## src/rtl/pc_seq_pkg.sv

```systemverilog
// Shared encodings for the PC sequencer: branch types and FSM states.
package pc_seq_pkg;

  // br_type encodings presented by decode
  localparam logic [1:0] BR_BEQ = 2'b00;
  localparam logic [1:0] BR_BNE = 2'b01;
  localparam logic [1:0] BR_JMP = 2'b10;
  localparam logic [1:0] BR_RSV = 2'b11;

  // FSM state encodings
  localparam logic [1:0] ST_RUN     = 2'b00;
  localparam logic [1:0] ST_RESOLVE = 2'b01;

  // width of the optional taken-branch counter
  localparam int STATS_W = 16;

endpackage

```

## src/rtl/pc_seq_br_cmp.sv

```systemverilog
// Branch resolver: decides whether a captured branch/jump is taken.
// Purely combinational; operands compare as unsigned bitwise equality.
module br_cmp
  import pc_seq_pkg::*;
#(
  parameter int WIDTH = 16
) (
  input  logic [1:0]       br_type,
  input  logic [WIDTH-1:0] rs_val,
  input  logic [WIDTH-1:0] rt_val,
  output logic             taken
);

  // decode branch type against operand equality; reserved type never taken
  always_comb begin
    taken = 1'b0;
    case (br_type)
      BR_BEQ: taken = (rs_val == rt_val);
      BR_BNE: taken = (rs_val != rt_val);
      BR_JMP: taken = 1'b1;
      BR_RSV: taken = 1'b0;
    endcase
  end

endmodule

```

## src/rtl/pc_seq.sv

```systemverilog
// Program-counter sequencer for the fetch path: owns the PC, resolves
// branches/jumps from decode and drives the next-PC mux select, flush
// and busy. Optional macro PC_SEQ_STATS_EN adds a saturating count of
// taken branches on port br_taken_cnt.
//
//   state      | meaning
//   -----------+---------------------------------------------------------
//   ST_RUN     | sequential fetch; accepts a branch request from decode
//   ST_RESOLVE | captured branch being resolved; pc_sel/flush valid here
module pc_seq
  import pc_seq_pkg::*;
#(
  parameter int WIDTH    = 16,
  parameter int ADDR_W   = 8,
  parameter int RESET_PC = 0
) (
  input  logic              clk,
  input  logic              rst_n,
  input  logic              stall,
  input  logic              br_valid,
  input  logic [1:0]        br_type,
  input  logic [WIDTH-1:0]  rs_val,
  input  logic [WIDTH-1:0]  rt_val,
  input  logic [ADDR_W-1:0] br_target,
  output logic [ADDR_W-1:0] pc,
  output logic              pc_sel,
  output logic              flush,
`ifdef PC_SEQ_STATS_EN
  output logic              busy,
  output logic [STATS_W-1:0] br_taken_cnt
`else
  output logic              busy
`endif
);

  localparam logic [ADDR_W-1:0] PC_RST = ADDR_W'(RESET_PC);
  localparam logic [ADDR_W-1:0] PC_ONE = ADDR_W'(1);

  logic [1:0]        state;
  logic [1:0]        cap_type;
  logic [WIDTH-1:0]  cap_rs;
  logic [WIDTH-1:0]  cap_rt;
  logic [ADDR_W-1:0] cap_target;
  logic [ADDR_W-1:0] pc_q;
  logic              taken;
  logic              in_resolve;

  br_cmp #(
    .WIDTH (WIDTH)
  ) u_br_cmp (
    .br_type (cap_type),
    .rs_val  (cap_rs),
    .rt_val  (cap_rt),
    .taken   (taken)
  );

  // outputs derive from state and captured operands only, so reset
  // mid-resolve drops flush immediately
  always_comb begin
    in_resolve = (state == ST_RESOLVE);
    pc_sel     = in_resolve & taken;
    flush      = in_resolve & taken & ~stall;
    busy       = (state != ST_RUN);
    pc         = pc_q;
  end

  // PC register, FSM and branch capture; stall freezes all of it
  always_ff @(posedge clk or negedge rst_n) begin
    if (!rst_n) begin
      state      <= ST_RUN;
      pc_q       <= PC_RST;
      cap_type   <= '0;
      cap_rs     <= '0;
      cap_rt     <= '0;
      cap_target <= '0;
    end else if (!stall) begin
      case (state)
        ST_RUN: begin
          if (br_valid) begin
            cap_type   <= br_type;
            cap_rs     <= rs_val;
            cap_rt     <= rt_val;
            cap_target <= br_target;
            state      <= ST_RESOLVE;
          end else begin
            pc_q <= pc_q + PC_ONE;
          end
        end
        ST_RESOLVE: begin
          pc_q  <= taken ? cap_target : (pc_q + PC_ONE);
          state <= ST_RUN;
        end
        default: state <= ST_RUN;
      endcase
    end
  end

`ifdef PC_SEQ_STATS_EN
  // saturating count of taken branches, one per flush pulse
  always_ff @(posedge clk or negedge rst_n) begin
    if (!rst_n) begin
      br_taken_cnt <= '0;
    end else if (flush && (br_taken_cnt != {STATS_W{1'b1}})) begin
      br_taken_cnt <= br_taken_cnt + STATS_W'(1);
    end
  end
`endif

endmodule

```

## config.mk

```make
export PLATFORM = ihp-sg13g2
export DESIGN_NAME = pc_seq
export DESIGN_NICKNAME = d
export VERILOG_FILES = /design/src/rtl/pc_seq_pkg.sv /design/src/rtl/pc_seq_br_cmp.sv /design/src/rtl/pc_seq.sv
export SDC_FILE = /design/constraint.sdc
export NUM_CORES = 1
export LEC_CHECK = 0
export ABC_AREA = 1
export BUFFER_PORTS_ARGS = -buffer_cell sg13g2_buf_2
export CAP_MARGIN = 40
export CORE_UTILIZATION = 54
export CTS_CLUSTER_DIAMETER = 50
export DETAILED_ROUTE_END_ITERATION = 16
export GPL_TIMING_DRIVEN = 0
export PLACE_DENSITY = 0.81
export SLEW_MARGIN = 20
export SYNTH_ARGS = -nofsm -noshare
export SYNTH_HDL_FRONTEND = slang
export SYNTH_SLANG_ARGS = --single-unit
```

## constraint.sdc

```tcl
create_clock -name clk -period 1.2 [get_ports clk]
set_input_delay 0.12 -clock clk [delete_from_list [all_inputs] [get_ports clk]]
set_output_delay 0.12 -clock clk [all_outputs]
set_load 0.1 [all_outputs]
```

==> metrics.md, run 1 <==
| Metric | Value |
|---|---|
| Status | finished with violations |
| Violated checks | setup timing |
| Clock skew | 3.97 ps |
| Max_slew headroom | 0.908 |
| WS Path Type | flop to output pin |
| Compound-Gate Fraction of Synth Area | 0.0272 |
| Iteration count of the initial detailed-routing pass | 4 |
| Slowest stage delay, CP | around 210 ps |
| Num CTS Buffers | 9 |
| Metal2 Wirelength | around 4400 um |
| Max-slew violations | 0 |
| Netlist cell types | 20 |
| DIE WIDTH | approximately 120 um |
| Remaining Overflow, GRT | 0 |
| Root buf cell | buf_4 |
| Final period util | 1.18 |
| Initial drt markers | between 100 and 150 |
| Worst Max-Slew Pin Slew | 231 ps |
| Metal3 routed WL | about 3100 um |
| H-tree lvl count | 3 |
| XOR/XNOR Fraction of Synth Area | 0.0703 |
| CP most frequent cell | nor2_2 |
| Reg clk slew, reported paths | ~50 ps |
| GRT Resource Usage Total | 0.0720 |
| Share of cells above drive strength 1 | 0.344 |
| CP required | 1080 ps |
| Register bit count reported by yosys | about 50 |
| Leading area contributor after synthesis | dfrbpq_1 |
| Via density per instance | about 5.3 |
| # rows | 23 |
| Max-Cap Viols | 0 |
| Final wirelength | a little under 8000 um |
| Hpwl dp | around 6200 um |
| Final worst slack | -215 ps |
| Gpl congestion | 0.495 |
| Post-DRT Antenna Nets | 0 |
| Slowest-stage cell, CP | dfrbpq_1 |
| Critical Path Sink Type | output pin |
| Post-Syn Instances | 224 |
| # DRC | 0 |
| Clk sink count | slightly above 50 |
| RSZ-0062 raised after global routing | true |
| Largest family of logic cells by synthesized area | simple AND/OR/NAND/NOR gates |
| Yosys top cell area share | 0.576 |
| CTS Hold Bufs | 0 |
| Via count | 1679 |
| IR drop worst, VDD | 0.0206 V |
| Worst-path maximum fanout | 3 |
| Final TNS setup | -1060 ps |
| Fillers | between 300 and 400 |
| CTS tree | done |
| PwrDens | between 900 and 1000 mW/mm2 |
| First-pass GRT wire length | around 12000 um |
| Crit path buffers/inverters | 2 |
| Die area | 0.0155 mm2 |
| Top_reg_cell synth | dfrbpq_1 |
| Wire per inst | 24.3 um |
| DIE HEIGHT | around 120 um |
| Startpoint Class | flop |
| Commonest cells post-synth | dfrbpq_1 (51), nand2_1 (34), mux2_1 (31) |
| Mux cell area share after synthesis | 0.130 |
| Total power | a little over 5000 uW |
| Nets@finish | between 300 and 400 |
| Well-Tap Cells | 0 |
| Endpoints failing hold | 0 |
| F_max | between 700 and 800 MHz |
| Sequential area share after synthesis | 0.576 |
| Core area | approximately 0.0078 mm2 |
| Syn Nets | 270 |
| CP top delay family | simple AND/OR/NAND/NOR gates |
| Crit path cell chain | xnor2_1 > nand2_1 > nor2_2 > nand2_2 > nor2_2 > nor3_2 > nor2b_2 > nand2_2 > buf_8 > nor2_2 > buf_8 |
| Longest Clk Path Bufs | 2 |
| Initial Util | 0.559 |
| # setup viols final | 10 |
| Final min period | around 1400 ps |
| Post-synthesis simple-gate area fraction | 0.163 |
| Post-Syn Area | around 0.0043 mm2 |
| Largest net degree at the start of global routing | 9 |
| Non-Filler Instances | ~320 |
| # IOs | 57 |
| Number of global-route vias before repair | 1861 |
| Yosys warns | 1 |
| Min-Delay Path Class | input pin to flop |
| Port bufs | between 50 and 60 |
| P&R area growth vs syn | 22.9% |
| Syn Area/Cell | around 19 um2 |
| Leading post-synthesis cells by cell area | dfrbpq_1 (58%), mux2_1 (13%), xnor2_1 (6.7%), nand2_1 (5.7%), nand3_1 (3.3%) |
| Antenna fix cells | 0 |
| Pleak | 0.188 uW |
| Count leader, synth | dfrbpq_1 |
| Max-fanout violation count | 0 |
| Initial antenna violation count | 0 |
| Clk Latency, worst-skew pair | 230 ps |
| Dpl cells | roughly 300 |
| Crit path DAT | 1290 ps |
| WL Metal4 | 152 um |
-- worst register-to-register path, delay by kind of cell (launching register included) --
kind                   cells  stage delay [ps]
buffers and inverters      3              250
XOR/XNOR                   1              100
AND/OR/NAND/NOR           10              670
flip-flops                 1              210
-- routing by layer --
metal	vias up	share of wire	GRT usage
Metal1	956	-	-
Metal5	-	0	0
Metal3	24	0.40	0.103
Metal4	0	0.020	0
Metal2	699	0.58	0.197
-- cells by family after synthesis --
group	after synthesis
buffers and inverters	23
DFF	51
and+or+nand+nor	85
AOI/OAI and AO/OA	13
muxes	31
xor gates and xnor gates	21
-- final timing paths --
| check | end | slack [ps] | startpoint | depth (start not counted) |
|---|---|---|---|---|
| min | state[0]$_DFFE_PN0P_ | 70 | stall | 2 |
| max | flush | -210 | cap_rs[14]$_DFFE_PN0P_ | 11 |
| max in group asynchronous | pc[4]$_DFFE_PN0P_ | 490 | rst_n | 4 |
| min reg2reg | cap_target[4]$_DFFE_PN0P_ | 300 | cap_target[4]$_DFFE_PN0P_ | 2 |
| min in group asynchronous | cap_rs[13]$_DFFE_PN0P_ | 410 | rst_n | 3 |
| max reg2reg | pc[5]$_DFFE_PN0P_ | -130 | cap_rs[14]$_DFFE_PN0P_ | 14 |
-- per-stage QoR --
step | instance area, um2 | util | hold slack, ps | setup WS (ps)
after global routing | 5330 | 0.687 | 46.8 | -339
after CTS | 5250 | 0.677 | 56.1 | -244
after global placement | 4870 | 0.628 | 280 | -201
after floorplan | 4360 | - | 200 | -108
after detailed placement | 5000 | 0.644 | 287 | -162
final | 5330 | 0.687 | 67.8 | -215
-- repair_timing --
item,in CTS,in global routing
endpoints found under the setup margin,34,17
gates cloned,0,0
gates resized for setup,15,15
pin swaps,2,6
setup buffers,3,5
-- sequential cells by signal, indices dropped and copies added, names as in the netlist --
register    cells
pc              8
state           1
cap_target      8
cap_rt         16
cap_type        2
cap_rs         16
-- power by group --
part           internal, uW  switching [uW]
sequential             2840             196
combinational           566             837
clock                   308             361
total                  3710            1390
-- layout make-up --
type	count	area, um2	share of cell area
plain buffers	6	45.4	0.00851
clock buffers	11	145	0.0272
clock inverters	5	27.2	0.00511
inverters	16	94.3	0.0177
multi-input cells	150	1720	0.322
flip-flops and latches	51	2520	0.473
repair buffers	78	782	0.147
-- layout by cell type, fill, tap and decap left out, types with 15 or more instances in the layout --
cell type   n
buf_2      59
dfrbpq_1   39
nand2_1    32
mux2_1     31
buf_1      21
xnor2_1    20
inv_1      17
nand3_1    16
nor2_1     15
Power figures use the tool's default switching activity.
==> run 2, diff against run 1 <==
==> constraint.sdc (replaced) <==
create_clock -name clk -period 1.2 [get_ports clk]
set_input_delay 0.06 -clock clk [delete_from_list [all_inputs] [get_ports clk]]
set_output_delay 0.06 -clock clk [all_outputs]
set_load 0.1 [all_outputs]
==> metrics.md, run 2 (synthesis results as in run 1) <==
| Metric | Value |
|---|---|
| Well-Tap Cells | 0 (unchanged) |
| WS Path Type | flop to output pin |
| Via count | 1931 (+15%) |
| Critical R2R Launch | cap_rs[7]$_DFFE_PN0P_ |
| # IOs | 57 (unchanged) |
| Final period util | 1.20 (+0.0203) |
| Fillers | 284 (-23%) |
| Core area | 0.00776 mm2 (unchanged) |
| Max-slew violations | 0 (unchanged) |
| Die area | 0.0155 mm2 (unchanged) |
| # rows | 23 (unchanged) |
| PwrDens | 880 mW/mm2 (-8.2%) |
| Initial Util | 0.559 (unchanged) |
| Worst Max-Slew Pin Slew | 231 ps (-0.307 ps) |
| Violated checks | setup timing |
| Slowest-stage cell, CP | dfrbpq_1 |
| Critical Path Sink Type | output pin |
| Crit path cell chain | xnor2_1 > nand2_1 > nor2_2 > nand2_2 > nor2_2 > nor3_2 > nor2b_2 > buf_8 > nand2_2 > buf_8 > nor2_2 > buf_8 |
| Share of cells above drive strength 1 | 0.358 (+0.0145) |
| Multi-input gate area | 0.00174 mm2 (+1.5%) |
| Initial antenna violation count | 0 (unchanged) |
| Clk Latency, worst-skew pair | 230 ps (about the same) |
| Largest net degree at the start of global routing | 9 (unchanged) |
| Max-Cap Viols | 0 (unchanged) |
| Hold wc startpoint | br_target[2] |
| Clock skew | 6.12 ps (+2.15 ps) |
| CTS tree | done |
| Clk sink count | 51 (unchanged) |
| Nets@finish | 401 (+12%) |
| F_max | 695 MHz (-1.7%) |
| Final wirelength | 8760 um (+13%) |
| Startpoint Class | flop |
| IR drop worst, VDD | 0.0137 V (-33%) |
| CP required | 1140 ps (+60 ps) |
| Initial drt markers | 124 (+0.81%) |
| Max_slew headroom | 0.908 (about the same) |
| # setup viols final | 10 (unchanged) |
| Hpwl dp | 6060 um (-2.8%) |
| Status | finished with violations |
| Most frequent cells in the layout | buf_2 (61), dlygate4sd3_1 (33), mux2_1 (31) |
| Final worst slack | -239 ps (-24.4 ps) |
| Slowest stage delay, CP | 220 ps (about the same) |
| Crit path DAT | 1380 ps (+90 ps) |
| Endpoints failing hold | 0 (unchanged) |
| Via density per instance | 5.36 (+1.3%) |
| Worst-path maximum fanout | 3 (unchanged) |
| Crit path buffers/inverters | 3 (+1) |
| CP top delay family | simple AND/OR/NAND/NOR gates |
| Pleak | 0.167 uW (-11%) |
| Most common cell after layout, fill and taps aside | buf_2 |
| Min-Delay Path Class | input pin to flop |
| Post-DRT Antenna Nets | 0 (unchanged) |
| Total power | 5300 uW (+3.8%) |
| Max-fanout violation count | 0 (unchanged) |
| P&R area growth vs syn | 39.0% |
| Crit. Startpoint | cap_rs[7]$_DFFE_PN0P_ |
| Number of global-route vias before repair | 1962 (+5.4%) |
| Wire per inst | 24.3 um (about the same) |
| DIE WIDTH | 125 um (unchanged) |
| Placed Area | 0.00500 mm2 (+0.15%) |
| Final min period | 1440 ps (+24.4 ps) |
| Num CTS Buffers | 9 (unchanged) |
| Biggest regs | cap_rs (16), cap_rt (16) |
| First-pass GRT wire length | 12200 um (+0.29%) |
| Longest Clk Path Bufs | 2 (unchanged) |
| Port bufs | 56 (unchanged) |
| Reg clk slew, reported paths | 50 ps (about the same) |
| H-tree lvl count | 3 (unchanged) |
| # DRC | 0 (unchanged) |
| GRT Resource Usage Total | 0.0723 (+0.000263) |
| Remaining Overflow, GRT | 0 (unchanged) |
| Reg area | 0.00254 mm2 (+0.72%) |
| Gpl congestion | 0.494 (-0.12%) |
| RSZ-0062 raised after global routing | true |
| Antenna fix cells | 0 (unchanged) |
| Post-route cell area | 0.00603 mm2 (+13%) |
| Iteration count of the initial detailed-routing pass | 4 (unchanged) |
| DIE HEIGHT | 125 um (unchanged) |
| Root buf cell | buf_4 |
==> run 2: stage by stage <==
stage | setup WS [ps] | instances | hold slack, ps | setup TNS (ps) | utilization
after floorplan | -44.9 | 224 | 140 | -89.2 | -
after global placement | -121 | 280 | 238 | -689 | 0.628
after detailed placement | -291 | 298 | 241 | -2110 | 0.644
after CTS | -229 | 332 | 1.55 | -1480 | 0.710
after global routing | -361 | 360 | 1.17 | -3020 | 0.776
final | -239 | 360 | 20.9 | -1940 | 0.776
==> run 2: where the power goes <==
group	total, uW	internal (uW)	switching, uW
logic	1560	678	884
clock network	677	308	369
registers	3060	2850	206
total	5300	3840	1460
==> run 2: path summary, 6_finish.rpt <==
kind,depth (start not counted),slack (ps),endpoint
setup reg to reg,15,-220,pc[6]$_DFFE_PN0P_
max in group asynchronous,4,510,cap_rs[15]$_DFFE_PN0P_
hold reg to reg,2,300,cap_target[7]$_DFFE_PN0P_
hold / removal,3,20,cap_target[2]$_DFFE_PN0P_
setup / recovery,12,-240,flush
min in group asynchronous,2,140,pc[1]$_DFFE_PN0P_
==> run 2: cell type report <==
cell class,count,share of cell area
Timing Repair Buffer,121,0.236
Sequential cell,51,0.421
Multi-Input combinational cell,150,0.289
Clock inverter,5,0.00452
Buffer,6,0.00753
Inverter,16,0.0175
Clock buffer,11,0.0241
==> run 2: worst reg2reg max path: cells and delay by family (launching register included) <==
| kind | cells | stage delay, ps |
|---|---|---|
| flops | 1 | 220 |
| xor+xnor | 1 | 120 |
| buf+inv | 4 | 350 |
| simple gates | 10 | 610 |
==> run 2: per-layer routing <==
metal / vias to the layer above / routed length (um) / track usage
Metal4: 0 / 270 / 0
Metal2: 853 / 4990 / 0.191
Metal3: 44 / 3500 / 0.109
Metal1: 1034 / - / -
Metal5: - / 0 / 0
==> run 2: what timing repair did <==
action                                 CTS  global route
endpoints found under the hold margin    7            26
pin swaps                                5             7
setup endpoints to repair               34            36
setup buffers                           16             8
gates resized for setup                 34            18
hold buffers                             7            26
gates cloned                             0             0
